[src/rtl/rv32_fetch_unit_pkg.sv]
// Shared types for the RV32 instruction fetch path: instruction word,
// fetch FSM encoding and the default boot address.
package rv32_types;

  localparam logic [31:0] RESET_PC_DEFAULT = 32'h0000_0000;

  typedef logic [31:0] instr_t;

  typedef enum logic [1:0] {
    ST_FETCH = 2'd0,
    ST_WAIT  = 2'd1,
    ST_DRAIN = 2'd2
  } fetch_state_t;

  function automatic logic [31:0] word_align(input logic [31:0] pc);
    return pc & 32'hFFFF_FFFC;
  endfunction

endpackage

[src/rtl/rv32_fetch_fifo.sv]
// Small circular buffer of {pc, instruction} pairs between memory and decode.
// Clear wins over push/pop; push into a full buffer is accepted only alongside a pop.
module rv32_fetch_fifo #(
  parameter int DEPTH = 2,
  localparam int AW = $clog2(DEPTH),
  localparam int CW = $clog2(DEPTH + 1)
) (
  input  logic          clk,
  input  logic          rst,
  input  logic          i_push,
  input  logic [31:0]   i_push_pc,
  input  logic [31:0]   i_push_instr,
  input  logic          i_pop,
  input  logic          i_clear,
  output logic          o_full,
  output logic          o_empty,
  output logic [CW-1:0] o_count,
  output logic [31:0]   o_head_pc,
  output logic [31:0]   o_head_instr
);

  logic [31:0]   r_pc    [DEPTH];
  logic [31:0]   r_instr [DEPTH];
  logic [AW-1:0] r_wr;
  logic [AW-1:0] r_rd;
  logic [CW-1:0] r_count;
  logic          w_do_push;
  logic          w_do_pop;

  assign o_full    = (r_count == CW'(DEPTH));
  assign o_empty   = (r_count == '0);
  assign o_count   = r_count;
  assign w_do_pop  = i_pop && !o_empty;
  assign w_do_push = i_push && (!o_full || w_do_pop);

  always_ff @(posedge clk or posedge rst) begin
    if (rst) begin
      r_wr    <= '0;
      r_rd    <= '0;
      r_count <= '0;
      for (int i = 0; i < DEPTH; i++) begin
        r_pc[i]    <= '0;
        r_instr[i] <= '0;
      end
    end else if (i_clear) begin
      r_wr    <= '0;
      r_rd    <= '0;
      r_count <= '0;
    end else begin
      if (w_do_push) begin
        r_pc[r_wr]    <= i_push_pc;
        r_instr[r_wr] <= i_push_instr;
        r_wr          <= r_wr + 1'b1;
      end
      if (w_do_pop) r_rd <= r_rd + 1'b1;
      r_count <= r_count + CW'(w_do_push) - CW'(w_do_pop);
    end
  end

  // Head reads as zero when empty so decode never sees a stale word.
  assign o_head_pc    = o_empty ? '0 : r_pc[r_rd];
  assign o_head_instr = o_empty ? '0 : r_instr[r_rd];

endmodule

[src/rtl/rv32_fetch_unit.sv]
// RV32 fetch unit: single-outstanding instruction memory requests feeding a
// small buffer towards decode, with redirect (flush + restart) support.
module rv32_fetch_unit
  import rv32_types::*;
#(
  parameter logic [31:0] RESET_PC   = RESET_PC_DEFAULT,
  parameter int          FIFO_DEPTH = 2
) (
  input  logic        clk,
  input  logic        rst,
  output logic        imem_req_valid,
  input  logic        imem_req_ready,
  output logic [31:0] imem_req_addr,
  input  logic        imem_rsp_valid,
  input  logic [31:0] imem_rsp_data,
  input  logic        redirect_valid,
  input  logic [31:0] redirect_pc,
  output logic        out_valid,
  input  logic        out_ready,
  output logic [31:0] out_instr,
  output logic [31:0] out_pc,
  output logic [1:0]  dbg_state
);

  localparam int CW = $clog2(FIFO_DEPTH + 1);

  // Handshakes: a transfer happens on a rising edge where valid && ready; a
  // raised imem_req_valid keeps its address until accepted or redirected.
  fetch_state_t  r_state;
  fetch_state_t  w_next_state;
  logic [31:0]   r_fetch_pc;
  logic [31:0]   r_pend_pc;
  logic          r_req_valid;
  logic          w_req_fire;
  logic          w_push;
  logic          w_pop;
  logic          w_clear;
  logic          w_fifo_full;
  logic          w_fifo_empty;
  logic [CW-1:0] w_count;
  logic [CW-1:0] w_next_count;
  instr_t        w_head_instr;
  logic [31:0]   w_head_pc;

  assign w_req_fire = r_req_valid && imem_req_ready;

  always_ff @(posedge clk or posedge rst) begin
    if (rst) r_state <= ST_FETCH;
    else     r_state <= w_next_state;
  end

  always_comb begin
    w_next_state = r_state;
    case (r_state)
      ST_FETCH: begin
        if (redirect_valid)  w_next_state = w_req_fire ? ST_DRAIN : ST_FETCH;
        else if (w_req_fire) w_next_state = ST_WAIT;
      end
      ST_WAIT: begin
        if (imem_rsp_valid)      w_next_state = ST_FETCH;
        else if (redirect_valid) w_next_state = ST_DRAIN;
      end
      ST_DRAIN: begin
        if (imem_rsp_valid) w_next_state = ST_FETCH;
      end
      default: w_next_state = ST_FETCH;
    endcase
  end

  always_comb begin
    w_push       = (r_state == ST_WAIT) && imem_rsp_valid && !redirect_valid;
    w_pop        = !w_fifo_empty && out_ready;
    w_clear      = redirect_valid;
    w_next_count = '0;
    if (!w_clear)
      w_next_count = w_count + CW'(w_push && (!w_fifo_full || w_pop)) - CW'(w_pop);
  end

  // Request valid is precomputed so it is a pure register at the port.
  always_ff @(posedge clk or posedge rst) begin
    if (rst) begin
      r_fetch_pc  <= RESET_PC;
      r_pend_pc   <= '0;
      r_req_valid <= 1'b0;
    end else begin
      r_req_valid <= (w_next_state == ST_FETCH) && (w_next_count < CW'(FIFO_DEPTH));
      if (w_req_fire) r_pend_pc <= r_fetch_pc;
      if (redirect_valid)  r_fetch_pc <= word_align(redirect_pc);
      else if (w_req_fire) r_fetch_pc <= r_fetch_pc + 32'd4;
    end
  end

  rv32_fetch_fifo #(.DEPTH(FIFO_DEPTH)) u_fifo (
    .clk          (clk),
    .rst          (rst),
    .i_push       (w_push),
    .i_push_pc    (r_pend_pc),
    .i_push_instr (imem_rsp_data),
    .i_pop        (w_pop),
    .i_clear      (w_clear),
    .o_full       (w_fifo_full),
    .o_empty      (w_fifo_empty),
    .o_count      (w_count),
    .o_head_pc    (w_head_pc),
    .o_head_instr (w_head_instr)
  );

  assign imem_req_valid = r_req_valid;
  assign imem_req_addr  = r_fetch_pc;
  assign out_valid      = !w_fifo_empty;
  assign out_instr      = w_head_instr;
  assign out_pc         = w_head_pc;
  assign dbg_state      = r_state;

endmodule

[config.mk]
export PLATFORM = asap7
export DESIGN_NAME = rv32_fetch_unit
export DESIGN_NICKNAME = d
export VERILOG_FILES = /design/src/rtl/rv32_fetch_unit_pkg.sv /design/src/rtl/rv32_fetch_fifo.sv /design/src/rtl/rv32_fetch_unit.sv
export SDC_FILE = /design/constraint.sdc
export NUM_CORES = 1
export LEC_CHECK = 0
export BUFFER_PORTS_ARGS = -buffer_cell BUFx2_ASAP7_75t_R
export CAP_MARGIN = 20
export CELL_PAD_IN_SITES_DETAIL_PLACEMENT = 0
export CELL_PAD_IN_SITES_GLOBAL_PLACEMENT = 1
export CORE_MARGIN = 1
export CORE_UTILIZATION = 45
export CORNER = TC
export CTS_BUF_LIST = BUFx2_ASAP7_75t_R BUFx4_ASAP7_75t_R BUFx8_ASAP7_75t_R
export CTS_CLUSTER_DIAMETER = 25
export CTS_CLUSTER_SIZE = 16
export DETAILED_ROUTE_END_ITERATION = 6
export GPL_ROUTABILITY_DRIVEN = 0
export PLACE_DENSITY = 0.76
export SYNTH_ARGS = -nofsm -noshare
export SYNTH_HDL_FRONTEND = slang
export SYNTH_HIERARCHICAL = 1
export SYNTH_MINIMUM_KEEP_SIZE = 0
export SYNTH_SLANG_ARGS = --single-unit
export TNS_END_PERCENT = 10
[constraint.sdc]
# times in ps, capacitances in fF
create_clock -name clk -period 440 [get_ports clk]
set_input_delay 44 -clock clk [delete_from_list [all_inputs] [get_ports clk]]
set_output_delay 44 -clock clk [all_outputs]
set_load 2 [all_outputs]
======== After elaboration in Yosys (flattened, before gate mapping) ========
Cells that the tools add are included.
storage, ports and cells
  flip-flop bits (word level) ............. 199
  output and inout port bits .............. 100
  word-level logic and storage cells ...... 76
cells by class
  add/sub/neg operators ................... 7
  order comparisons ....................... 4
  eq/ne operators ......................... 3
  muxes and demuxes ....................... 27
  bitwise gates (word level) .............. 3
  reduce and logical (&&, ||, !) cells .... 21
operators with widths
  kind                                                                          count
  32-bit two-way mux                                                            11
  64-bit bitwise mux                                                            2
  32-bit by 3-bit adder with 32-bit output, second input constant               1
  32-bit demux with 1-bit select                                                1
  2-bit two-way mux                                                             8
  1-bit logical AND                                                             9
  2-bit logical NOT                                                             3
  2-bit case mux with 3 select lines                                            1
  2-bit nonzero test                                                            3
  2-bit by 1-bit adder with 2-bit output                                        2
  2-bit equality test, second input constant                                    2
  2-bit greater-or-equal comparator, second input constant                      2
  1-bit two-way mux                                                             4
  1-bit inverter with 2-bit output                                              2
  2-bit by 1-bit subtractor with 2-bit output                                   2
  1-bit logical NOT                                                             3
  1-bit adder, second input constant                                            2
  2-bit by 1-bit equality test with 1-bit output, second input constant         1
  1-bit logical OR                                                              2
  2-bit by 1-bit less-than comparator with 1-bit output, second input constant  1
  2-bit less-than comparator, second input constant                             1
  2-bit AND reduction                                                           1
  1-bit inverter                                                                1

======== Logic depth before layout (Yosys ltp) ========
Gate-level depths: netlist of run 1.
  depth after elaboration ................. 10
  depth in mapped cells ................... 13
  gate-level depth less buffers ........... 8

======== Cells and area by module ========
Netlist of run 1, hierarchy kept.
modules (own cells, without submodules)
  module           times used  cells an instance  area each (um2)  sequential area each (um2)
  rv32_fetch_fifo  1           738                102.352          50.039
  rv32_fetch_unit  1           381                51.774           23.882

======== Worst setup path before layout of run 1 ========
OpenSTA, ideal clock, no wires.
  path kind ............................... reg2reg
  start ................................... register u_fifo.r_count[1] (netlist: u_fifo/o_count[1])
  end ..................................... register u_fifo/r_instr[32] in the netlist's numbering
  library setup time ...................... 18.8 ps
  data arrival time ....................... 331.7 ps
  data required time ...................... 421.2 ps
  setup slack ............................. 89.5 ps
  cell stages (with the launch flop) ...... 12
  path buffers ............................ 4
  period minus slack after synthesis ...... 350.5 ps
  path through ............................ DFFASRHQNx1 NAND2x1 BUFx2 INVx1 INVx1 AND2x2 BUFx6f OA31x2 BUFx6f BUFx4f AO21x1 OA21x2
between the ends
  word-level cells in the longest chain between the ends .. 7
  elaborated cells on any way between the ends .. 9
  those cells by class .................... eq/ne: 1; reduce/logical: 8
ends and longest elaborated chain
  what                                  line                   source
  start, declared                       rv32_fetch_fifo.sv:26  logic [CW-1:0] r_count;
  start signal, assigned                rv32_fetch_fifo.sv:56  r_count <= r_count + CW'(w_do_push) - CW'(w_do_pop);
  2-bit logical NOT                     rv32_fetch_fifo.sv:31  assign o_empty = (r_count == '0);
  via w_fifo_empty                      rv32_fetch_unit.sv:39  logic w_fifo_empty;
  1-bit logical NOT                     -
  via out_valid                         rv32_fetch_unit.sv:18  output logic out_valid,
  1-bit logical AND                     rv32_fetch_unit.sv:72  w_pop = !w_fifo_empty && out_ready;
  via w_pop                             rv32_fetch_unit.sv:36  logic w_pop;
  1-bit logical AND                     rv32_fetch_fifo.sv:33  assign w_do_pop = i_pop && !o_empty;
  1-bit logical OR                      rv32_fetch_fifo.sv:34  assign w_do_push = i_push && (!o_full || w_do_pop);
  1-bit logical AND                     rv32_fetch_fifo.sv:34
  2-bit AND reduction (no source line)  -
  end signal, assigned by index         rv32_fetch_fifo.sv:52  r_instr[r_wr] <= i_push_instr;
  end, declared                         rv32_fetch_fifo.sv:23  logic [31:0] r_instr [DEPTH];
The timed path passes the listed nets, and every way through them passes these cells.
A chain may end at the register's enable or synchronous reset.

======== Final worst setup path of run 1 ========
  start ................................... register u_fifo.r_count[1] (netlist: u_fifo/o_count[1])
  end ..................................... output port out_instr[10]
between the ends
  word-level cells in the longest chain between the ends .. 2
ends and longest elaborated chain
  what                line                   source
  2-bit logical NOT   rv32_fetch_fifo.sv:31
  32-bit two-way mux  rv32_fetch_fifo.sv:62  assign o_head_instr = o_empty ? '0 : r_instr[r_rd];
  end, declared       rv32_fetch_unit.sv:20  output logic [31:0] out_instr,
No other way between the ends.

==> flow_metrics.tcl, run 1 <==
set metrics [dict create \
    outcome "completed" \
    yosysWarnings 33 \
    cts_tree "done" \
    layout-drive-gt1-share_pct 40.2 \
    rsz0062_at_grt "no" \
    coreArea_um2 339 \
    areaGrowthSynthToFinish_pct 19.7 \
    clk_pin_slew_worst_paths_ps 20 \
    fin_util_pct 54.4 \
    worstMarginPinSlew_ps 186 \
    seq_area_um2 73.9 \
    synthArstFlopShare_pct 100 \
    finalCritPeriodShare_pct 89.9 \
    synth_area_per_cell_um2 0.138 \
    grt_use_total_pct 9.56 \
    drt_wl_total_um 3320 \
    cts-htree-levels 4 \
    row_count 68 \
    first_pass_iters 4 \
    max_stage_delay_ps 84 \
    port_buffers 165 \
    finalSetupViolations 0 \
    insertion_delay_ps 82 \
    max-slew-margin-rel_pct 42.0 \
    die_x_um 20.5 \
    synth_ff_type "DFFASRHQNx1" \
    powerDensity_mw_per_mm2 9130 \
    synth_top_area_cell "DFFASRHQNx1" \
    postCtsSetupRepairBufs 0 \
    ys_seq_area_share_pct 48.0 \
    drc 0 \
    io_pins 170 \
    die_y_um 20.5 \
    via_per_inst 6.75 \
    clock.fmax_mhz 2530 \
    vdd_drop_max_uv 2960 \
    cts.sinks 195 \
    cp_num_buf_inv 2 \
    cp_slowest_cell "DFFASRHQNx1" \
    min_path_type "in -> async" \
    dieArea_um2 420 \
    drt-initial-drc-count 252 \
    hpwl_um 2060 \
    multi_input_area_um2 62.7 \
    wl_m2_um 1320 \
    synth_top_area_share_pct 48.0 \
    p_leak_nw 134 \
    route.top_layer_used "M5" \
    cts_buffer_depth 2 \
    finalHoldViolCount 0 \
    end_kind "primary output" \
    setup-tns-final_ps 0 \
    gr-total-overflow 0 \
    cp.arrival_ps 352 \
    finalClockSkew_ps 6.27 \
    synth_cell_types 36 \
    initial_core_util_pct 45.5 \
    maxCapViolations 0 \
    cts_made_buffers 17 \
    route.m3.wl_um 1610 \
    yosys-top-cells-area "DFFASRHQNx1, OA21x2, OR3x1" \
    grt_pass1_vias 10300 \
    fin_nets 1604 \
    num_antenna_cells 0 \
    dr_wl_m4_um 321 \
    vias 11400 \
    critPathKind "reg -> out" \
    cp.required_ps 396 \
    synth_seq_cells 195 \
    wire_per_inst_um 1.98 \
    grt_max_degree 97 \
    crit_chain "NAND2x1, BUFx3, OA211x2, BUFx2" \
    drtAntennaViolNets 0 \
    grt_pass1_wl_um 5150 \
    nFillCells 1922 \
    final_max_slew_viol_count 0 \
    synth_cells 1119 \
    root_buffer "BUFx4" \
    finalCriticalPeriod_ps 396 \
    start_kind "register" \
    cp_top_family "buffers and inverters" \
    cp_max_fo 66 \
    netlist_area_um2 154 \
]
-- cell type report --
type / count / share of cell area, %
clock inverter: 10 / 0.608
inverter: 208 / 5.00
clock buffer: 21 / 1.90
sequential: 195 / 40.1
tap: 136 / 2.15
timing repair buffer: 285 / 11.6
tie: 201 / 4.76
multi-input combinational: 626 / 34.0
-- through the flow --
| stage | power, mW | setup WS [ps] | hold slack (ps) | cell area [um2] | instances |
|---|---|---|---|---|---|
| 2_1_floorplan | 1.25 | 40.2 | 39.5 | 163 | 1317 |
| 3_3_place_gp | 1.32 | 63.1 | 67.5 | 172 | 1549 |
| 3_5_place_dp | 1.33 | 59.5 | 68.0 | 172 | 1549 |
| 4_1_cts | 1.69 | 39.3 | 0.0394 | 183 | 1661 |
| 5_1_grt | 1.75 | 26.9 | 0.119 | 185 | 1682 |
| 6_report | 1.68 | 44.4 | 0.0418 | 185 | 1682 |
-- where the power goes --
group	total (mW)	switching [mW]	leakage (nW)	internal, mW
registers	0.742	0.0878	32.1	0.654
clock network	0.354	0.191	5.81	0.163
logic	0.588	0.269	96.2	0.319
total	1.68	0.548	134	1.14
-- state kept, by name (all words and copies together), names as in the netlist --
| signal | count |
|---|---|
| u_fifo/r_instr | 64 |
| imem_req_valid | 1 |
| u_fifo/r_pc | 64 |
| u_fifo/r_wr | 1 |
| u_fifo/o_count | 2 |
| r_pend_pc | 30 |
| u_fifo/r_rd | 1 |
| dbg_state | 2 |
| imem_req_addr | 30 |
-- worst min-delay path, delay by kind of cell --
kind	cells	cell delay [ps]
buffers and inverters	3	74
-- timing repair --
action,in CTS,in global routing
hold endpoints to repair,121,21
hold buffers,81,21
gates resized for setup,0,0
-- logic make-up after synthesis --
logic type	after synthesis	synth area share, %
AO/OA/AOI/OAI	340	23.0
flip-flops	195	48.0
XOR/XNOR	19	1.98
buffers and inverters	295	11.3
other	3	0.0851
AND/OR/NAND/NOR	267	15.7
-- placed cells by master (no fill, tap or decap), types with 2 or more instances in the layout --
cell type    instances
AND2x2              29
AND3x1               5
AND4x1               2
AO21x1              91
AO31x2               4
AOI21x1              2
BUFx2              268
BUFx3               14
BUFx6f               3
BUFx8               19
DFFASRHQNx1        195
INVx1              203
INVx2                3
INVx3                3
INVx4                5
INVx5                2
NAND2x1             73
OA211x2             69
OA21x2             161
OA31x2               2
OAI21x1              8
OR2x2               11
OR3x1              111
OR4x1               18
OR5x1               11
TIEHIx1            195
TIELOx1              6
XNOR2x2             18
-- per-layer routing --
metal  track usage, %  vias to the layer above
M7                  0                        -
M6                  0                        0
M5               1.86                        0
M4               2.80                       81
M3               19.1                      636
M2               23.1                     6330
M1                  -                     4310
-- final timing paths --
| check | from | end | slack, ps | cells after the start |
|---|---|---|---|---|
| max | u_fifo/o_count[1]$_DFF_PP0_ | out_instr[10] | 44 | 4 |
| min | rst | u_fifo/r_pc[22]$_DFFE_PP0P_ | 0.04 | 3 |
| max reg2reg | u_fifo/o_count[1]$_DFF_PP0_ | u_fifo/r_pc[25]$_DFFE_PP0P_ | 47 | 9 |
| min reg2reg | r_pend_pc[25]$_DFFE_PP0P_ | u_fifo/r_pc[57]$_DFFE_PP0P_ | 70 | 2 |
| max in group asynchronous | rst | imem_req_addr[27]$_DFFE_PP0P_ | 292 | 4 |
| min in group clk | imem_rsp_data[28] | u_fifo/r_instr[60]$_DFFE_PP0P_ | 5 | 3 |
-- Yosys cell counts (2+ instances only) --
master,number
DFFASRHQNx1,195
OA211x2,69
XNOR2x2,18
AO21x1,91
NAND2x1,73
OR2x2,11
AOI21x1,2
OA31x2,2
TIEHIx1,2
OR3x1,111
OA21x2,161
AO31x2,4
OR4x1,18
INVx1,205
BUFx2,59
BUFx6f,23
AND2x2,29
AND3x1,5
AND4x1,2
BUFx4f,5
INVx2,2
OAI21x1,8
OR5x1,11
No activity file was read; power rests on OpenSTA's default activity.
==> inputs of run 2 (changes only) <==
Settings changed: CTS_BUF_LIST BUFx2_ASAP7_75t_R BUFx4_ASAP7_75t_R BUFx8_ASAP7_75t_R to BUFx2_ASAP7_75t_R, MAX_ROUTING_LAYER from default to M5.
==> run 2 against run 1 <==
Against the previous run:
- sequential share of layout area shrank 1.3 points
- critical endpoint is now out_pc[30]
- largest cell class unchanged
- total power down 2.1%
- cell area grew 3.4%
- global-route usage up 3.3 points
- final cell count increased by 5.9%
- sequential cell count unchanged
- critical path depth stayed put
- wire length increased by 2.4%
- die area unchanged
- utilization grew 1.8 points
==> flow_metrics.tcl, run 2 (synthesized netlist as in run 1, its figures left out) <==
set metrics [dict create \
    vias 11800 \
    cp_slowest_cell "DFFASRHQNx1" \
    layout-drive-gt1-share_pct 43.8 \
    dpl.cell_count 1551 \
    cts.sinks 195 \
    p_total_mw 1.65 \
    cts_tree "done" \
    switching_power_mw 0.575 \
    seq_area_um2 73.9 \
    p_leak_nw 138 \
    cts_buffer_depth 2 \
    finalSetupViolations 0 \
    startpoint "u_fifo/o_count[1]$_DFF_PP0_" \
    drt-initial-drc-count 218 \
    powerDensity_mw_per_mm2 8640 \
    place_ws_ps 60.1 \
    reg_top3 "u_fifo/r_instr: 64 flops, u_fifo/r_pc: 64 flops" \
    clock.fmax_mhz 2410 \
    mostFrequentLayoutCells "BUFx2, INVx1, DFFASRHQNx1, TIEHIx1, OA21x2" \
    max_stage_delay_ps 91 \
    areaGrowthSynthToFinish_pct 23.7 \
    seqPwrFrac_pct 44.7 \
    initial_core_util_pct 45.5 \
    cts_made_buffers 17 \
    final_common_cell "BUFx2" \
    grt_pass1_vias 10900 \
    gr-total-overflow 0 \
    max-slew-margin-rel_pct 40.0 \
    first_pass_iters 4 \
    grt_use_total_pct 12.8 \
    worst_slack_ps 25.8 \
    p_comb_share_pct 39.3 \
    switching_share_pct 34.9 \
    clk_pin_slew_worst_paths_ps 55 \
    grt_max_degree 97 \
    row_count 68 \
    rrSetupSlack_ps 47 \
    end_kind "primary output" \
    endpoint "out_pc[30]" \
    final_max_slew_viol_count 0 \
    finalClockSkew_ps 11.2 \
    die_y_um 20.5 \
    coreArea_um2 339 \
    rsz0062_at_grt "no" \
    num_antenna_cells 0 \
    p_int_mw 1.07 \
    maxCapViolations 0 \
    io_pins 170 \
    insertion_delay_ps 95 \
    via_per_inst 6.61 \
    fin_area_um2 191 \
    reg2regPathDepth 9 \
    r2r_end "u_fifo/r_instr[4]$_DFFE_PP0P_" \
    dieArea_um2 420 \
    root_buffer "BUFx2" \
    cp.arrival_ps 370 \
    p_clk_share_pct 16.0 \
    drc 0 \
    min_path_type "in -> reg" \
    critPathKind "reg -> out" \
    start_kind "register" \
    hpwl_um 2120 \
    setup-tns-final_ps 0 \
    grt_pass1_wl_um 5320 \
    port_buffers 165 \
    drtAntennaViolNets 0 \
    r2r-start "u_fifo/o_count[1]$_DFF_PP0_" \
    finalCriticalPeriod_ps 414 \
    worstMarginPinSlew_ps 192 \
    finalHoldViolCount 0 \
    outcome "completed" \
    multi_input_area_um2 62.7 \
    drt_wl_total_um 3400 \
    nFillCells 2005 \
    cp.required_ps 396 \
    vdd_drop_max_uv 2970 \
    final_cells 1781 \
    fin_nets 1702 \
    cp_max_fo 66 \
    cts-htree-levels 4 \
    finalCritPeriodShare_pct 94.1 \
    wire_per_inst_um 1.91 \
    crit_chain "NAND2x1, BUFx3, OA211x2, BUFx2" \
    die_x_um 20.5 \
    placedInstanceArea_um2 173 \
]
[run 2: cell types whose count changed in the layout (fill, tap and decap cells not counted), moves of 2 or more]
cell	delta
INVx4	-3
INVx2	+2
BUFx8	-19
CKINVDCx5p33	+3
BUFx2	+112
BUFx3	+3
[run 2: how the worst min path moves through the flow]
stage                           start                        endpoint  slack [ps]  cells after the start
floorplan              redirect_valid     u_fifo/o_count[0]$_DFF_PP0_          40                      1
global placement      redirect_pc[12]   imem_req_addr[12]$_DFFE_PP0P_          67                      3
detailed placement    redirect_pc[12]   imem_req_addr[12]$_DFFE_PP0P_          67                      3
CTS                 imem_rsp_data[25]  u_fifo/r_instr[25]$_DFFE_PP0P_         0.1                      4
global route           redirect_pc[6]    imem_req_addr[6]$_DFFE_PP0P_         0.3                      5
finish                 redirect_pc[6]    imem_req_addr[6]$_DFFE_PP0P_           9                      5
[run 2: power groups by stage]
stage / Clock [mW] / Combinational [mW] / Sequential (mW)
finish: 0.263 / 0.648 / 0.738
global route: 0.280 / 0.684 / 0.748
CTS: 0.268 / 0.643 / 0.738
detailed placement: 0 / 0.572 / 0.757
global placement: 0 / 0.569 / 0.754
floorplan: 0 / 0.504 / 0.749
[run 2: final cells by class]
cell class	count	area share, %
Clock buffer	17	0.650
Inverter	208	4.84
Tie cell	201	4.61
Tap cell	136	2.08
Sequential cell	195	38.8
Timing Repair Buffer	383	14.9
Multi-Input combinational cell	626	32.9
Clock inverter	15	1.32
[run 2: worst max-delay path: cells and delay by family, from the launching register on]
kind	cells	cell delay, ps
and+or+nand+nor	1	29
buffers and inverters	2	97
AOI/OAI and AO/OA	1	47
DFF	1	91
[run 2: per-layer routing]
metal	wire [um]	GRT usage, %
M7	0	-
M6	0	-
M5	80	1.91
M4	311	2.68
M3	1660	20.1
M2	1350	23.4
[run 2: what timing repair did]
| action | CTS | global route |
|---|---|---|
| hold buffers | 173 | 25 |
| hold endpoints to repair | 203 | 25 |
| setup buffers | 0 | 0 |
| resized for setup | 0 | 0 |
[run 2: stage by stage]
step                      hold slack (ps)  util [%]
after global routing                0.325      56.2
after detailed placement             67.5      50.9
after CTS                           0.128      55.7
final                                9.12      56.2
after global placement               67.4      50.9
after floorplan                      39.5         -
==> inputs of run 3 (changes only) <==
Settings changed: ABC_CLOCK_PERIOD_IN_PS from default to 350, CORE_UTILIZATION 45 to 43.
Clock period 440 ps to 350 ps, I/O delays scaled along.
==> run 3 against run 2 <==
Against the previous run:
- the flow now finishes with violations (negative setup slack)
- clock skew shrank 1.4 ps
- total power grew 25%
- global-route usage grew 0.067 points
- worst setup slack lost 32 ps
- wire length grew 9.9%
- via count grew 4.2%
- clock-buffer cell count is the same
- final cell count grew 4.0%
==> flow_metrics.tcl, run 3 (synthesized netlist as in run 1, its figures left out) <==
set metrics [dict create \
    drtAntennaViolNets 0 \
    grt_pass1_wl_um 5570 \
    fin_nets 1771 \
    port_buffers 165 \
    reg_top3 "u_fifo/r_instr: 64 flops, u_fifo/r_pc: 64 flops" \
    vdd_drop_max_uv 3120 \
    coreArea_um2 352 \
    r2r_end "u_fifo/r_instr[44]$_DFFE_PP0P_" \
    cp.required_ps 427 \
    max_stage_delay_ps 80 \
    cts_made_buffers 17 \
    setup-tns-final_ps -6.14 \
    hold_path_depth 6 \
    cp_max_fo 65 \
    worst_slack_ps -6.14 \
    cp_top_family "buffers and inverters" \
    via_per_inst 6.62 \
    p_leak_nw 167 \
    end_kind "register" \
    cp_slowest_cell "DFFASRHQNx1" \
    vias 12300 \
    outcome "finished, violations left" \
    rsz0062_at_grt "yes" \
    rrSetupSlack_ps -6 \
    dr_wl_m4_um 344 \
    final_max_slew_viol_count 0 \
    cts_tree "done" \
    die_x_um 20.9 \
    start_kind "register" \
    drt-initial-drc-count 246 \
    row_count 69 \
    first_pass_iters 5 \
    critPathKind "reg -> reg" \
    wire_per_inst_um 2.02 \
    grt_max_degree 67 \
    drc 0 \
    dieArea_um2 438 \
    areaGrowthSynthToFinish_pct 31.3 \
    hpwl_um 2170 \
    layout-drive-gt1-share_pct 46.4 \
    finalClockSkew_ps 9.78 \
    gr-total-overflow 0 \
    final_common_cell "BUFx2" \
    maxCapViolations 0 \
    die_y_um 20.9 \
    initial_core_util_pct 43.8 \
    cts-htree-levels 4 \
    io_pins 170 \
    min_path_type "in -> reg" \
    powerDensity_mw_per_mm2 10200 \
    crit_chain "NAND2x2, BUFx12f, INVx2, INVx1, AND2x4, OA31x2, BUFx16f, AO21x1, OA21x2, BUFx2" \
    grt_pass1_vias 11000 \
    reg2regPathDepth 10 \
    worstMarginPinSlew_ps 139 \
    finalCriticalPeriod_ps 356 \
    violations "negative setup slack" \
    finalCritPeriodShare_pct 102 \
    mostFrequentLayoutCells "BUFx2, INVx1, DFFASRHQNx1, TIEHIx1, OA21x2" \
    finalHoldViolCount 0 \
    r2r-start "u_fifo/o_count[0]$_DFF_PP0_" \
    final_cells 1852 \
    clk_pin_slew_worst_paths_ps 57 \
    finalSetupViolations 1 \
    insertion_delay_ps 94 \
    cts.sinks 195 \
    clock.fmax_mhz 2810 \
    num_antenna_cells 0 \
    drt_wl_total_um 3740 \
    cp_num_buf_inv 5 \
    hold_start "redirect_pc[31]" \
    grt_use_total_pct 12.9 \
    whs_endpoint "imem_req_addr[31]$_DFFE_PP0P_" \
    root_buffer "BUFx2" \
    cts_buffer_depth 2 \
    cp.arrival_ps 433 \
    wl_m2_um 1450 \
    dpl.cell_count 1562 \
    max-slew-margin-rel_pct 56.6 \
    route.m3.wl_um 1870 \
]
## run 3: metal layers
| layer | vias up | global-route usage (%) | share of wire [%] |
|---|---|---|---|
| M1 | 4645 | - | - |
| M2 | 6835 | 23.7 | 39 |
| M3 | 702 | 20.4 | 50 |
| M4 | 82 | 2.27 | 9.2 |
| M5 | 0 | 1.93 | 1.9 |
| M6 | 0 | - | 0 |
| M7 | - | - | 0 |
## run 3: cell type report
type	instances	area (um2)
sequential	195	73.9
timing repair buffer	452	39.6
inverter	208	9.24
clock buffer	17	1.24
fill	1952	150
multi-input combinational	626	63.0
tap	138	4.02
clock inverter	15	2.52
tie	201	8.79
## run 3: how the worst max path moves through the flow
stage,start,endpoint,slack (ps),depth (start not counted)
4_1_cts,u_fifo/r_rd$_DFFE_PP0P_,out_pc[0],-0.4,6
6_report,u_fifo/o_count[0]$_DFF_PP0_,u_fifo/r_instr[44]$_DFFE_PP0P_,-6,10
2_1_floorplan,u_fifo/o_count[1]$_DFF_PP0_,u_fifo/r_instr[32]$_DFFE_PP0P_,-0.5,11
5_1_grt,u_fifo/r_rd$_DFFE_PP0P_,out_instr[30],-10,5
3_5_place_dp,imem_req_addr[2]$_DFFE_PP0P_,imem_req_addr[28]$_DFFE_PP0P_,26,5
3_3_place_gp,imem_req_addr[2]$_DFFE_PP0P_,imem_req_addr[28]$_DFFE_PP0P_,29,5
## run 3: where the power goes
| group | internal [mW] | switching [mW] | total [mW] | leakage, nW |
|---|---|---|---|---|
| clock | 0.0773 | 0.256 | 0.333 | 2.97 |
| sequential | 0.816 | 0.112 | 0.929 | 32.1 |
| combinational | 0.444 | 0.353 | 0.797 | 132 |
## run 3: what timing repair did
action | CTS | global route
setup buffers | 3 | 2
resized for setup | 16 | 107
gates cloned | 2 | 10
hold buffers | 214 | 27
hold endpoints to repair | 235 | 29
endpoints found under the setup margin | 64 | 80
pin swaps | 0 | 9
## run 3: tightest hold or removal path, cell delays in order
cell and delay [ps]:
BUFx2 15, BUFx2 17, BUFx2 17, AND2x2 17, BUFx2 17, AO31x2 12
## run 3: stage by stage
stage	total power, mW	setup slack [ps]	hold WS, ps	instance area [um2]	utilization [%]
2_1_floorplan	1.57	-0.461	30.5	163	-
3_3_place_gp	1.67	29.4	57.1	174	49.4
3_5_place_dp	1.67	25.6	57.5	174	49.4
4_1_cts	2.04	-0.449	0.109	195	55.3
5_1_grt	2.14	-10.1	0.160	202	57.5
6_report	2.06	-6.14	12.0	202	57.5
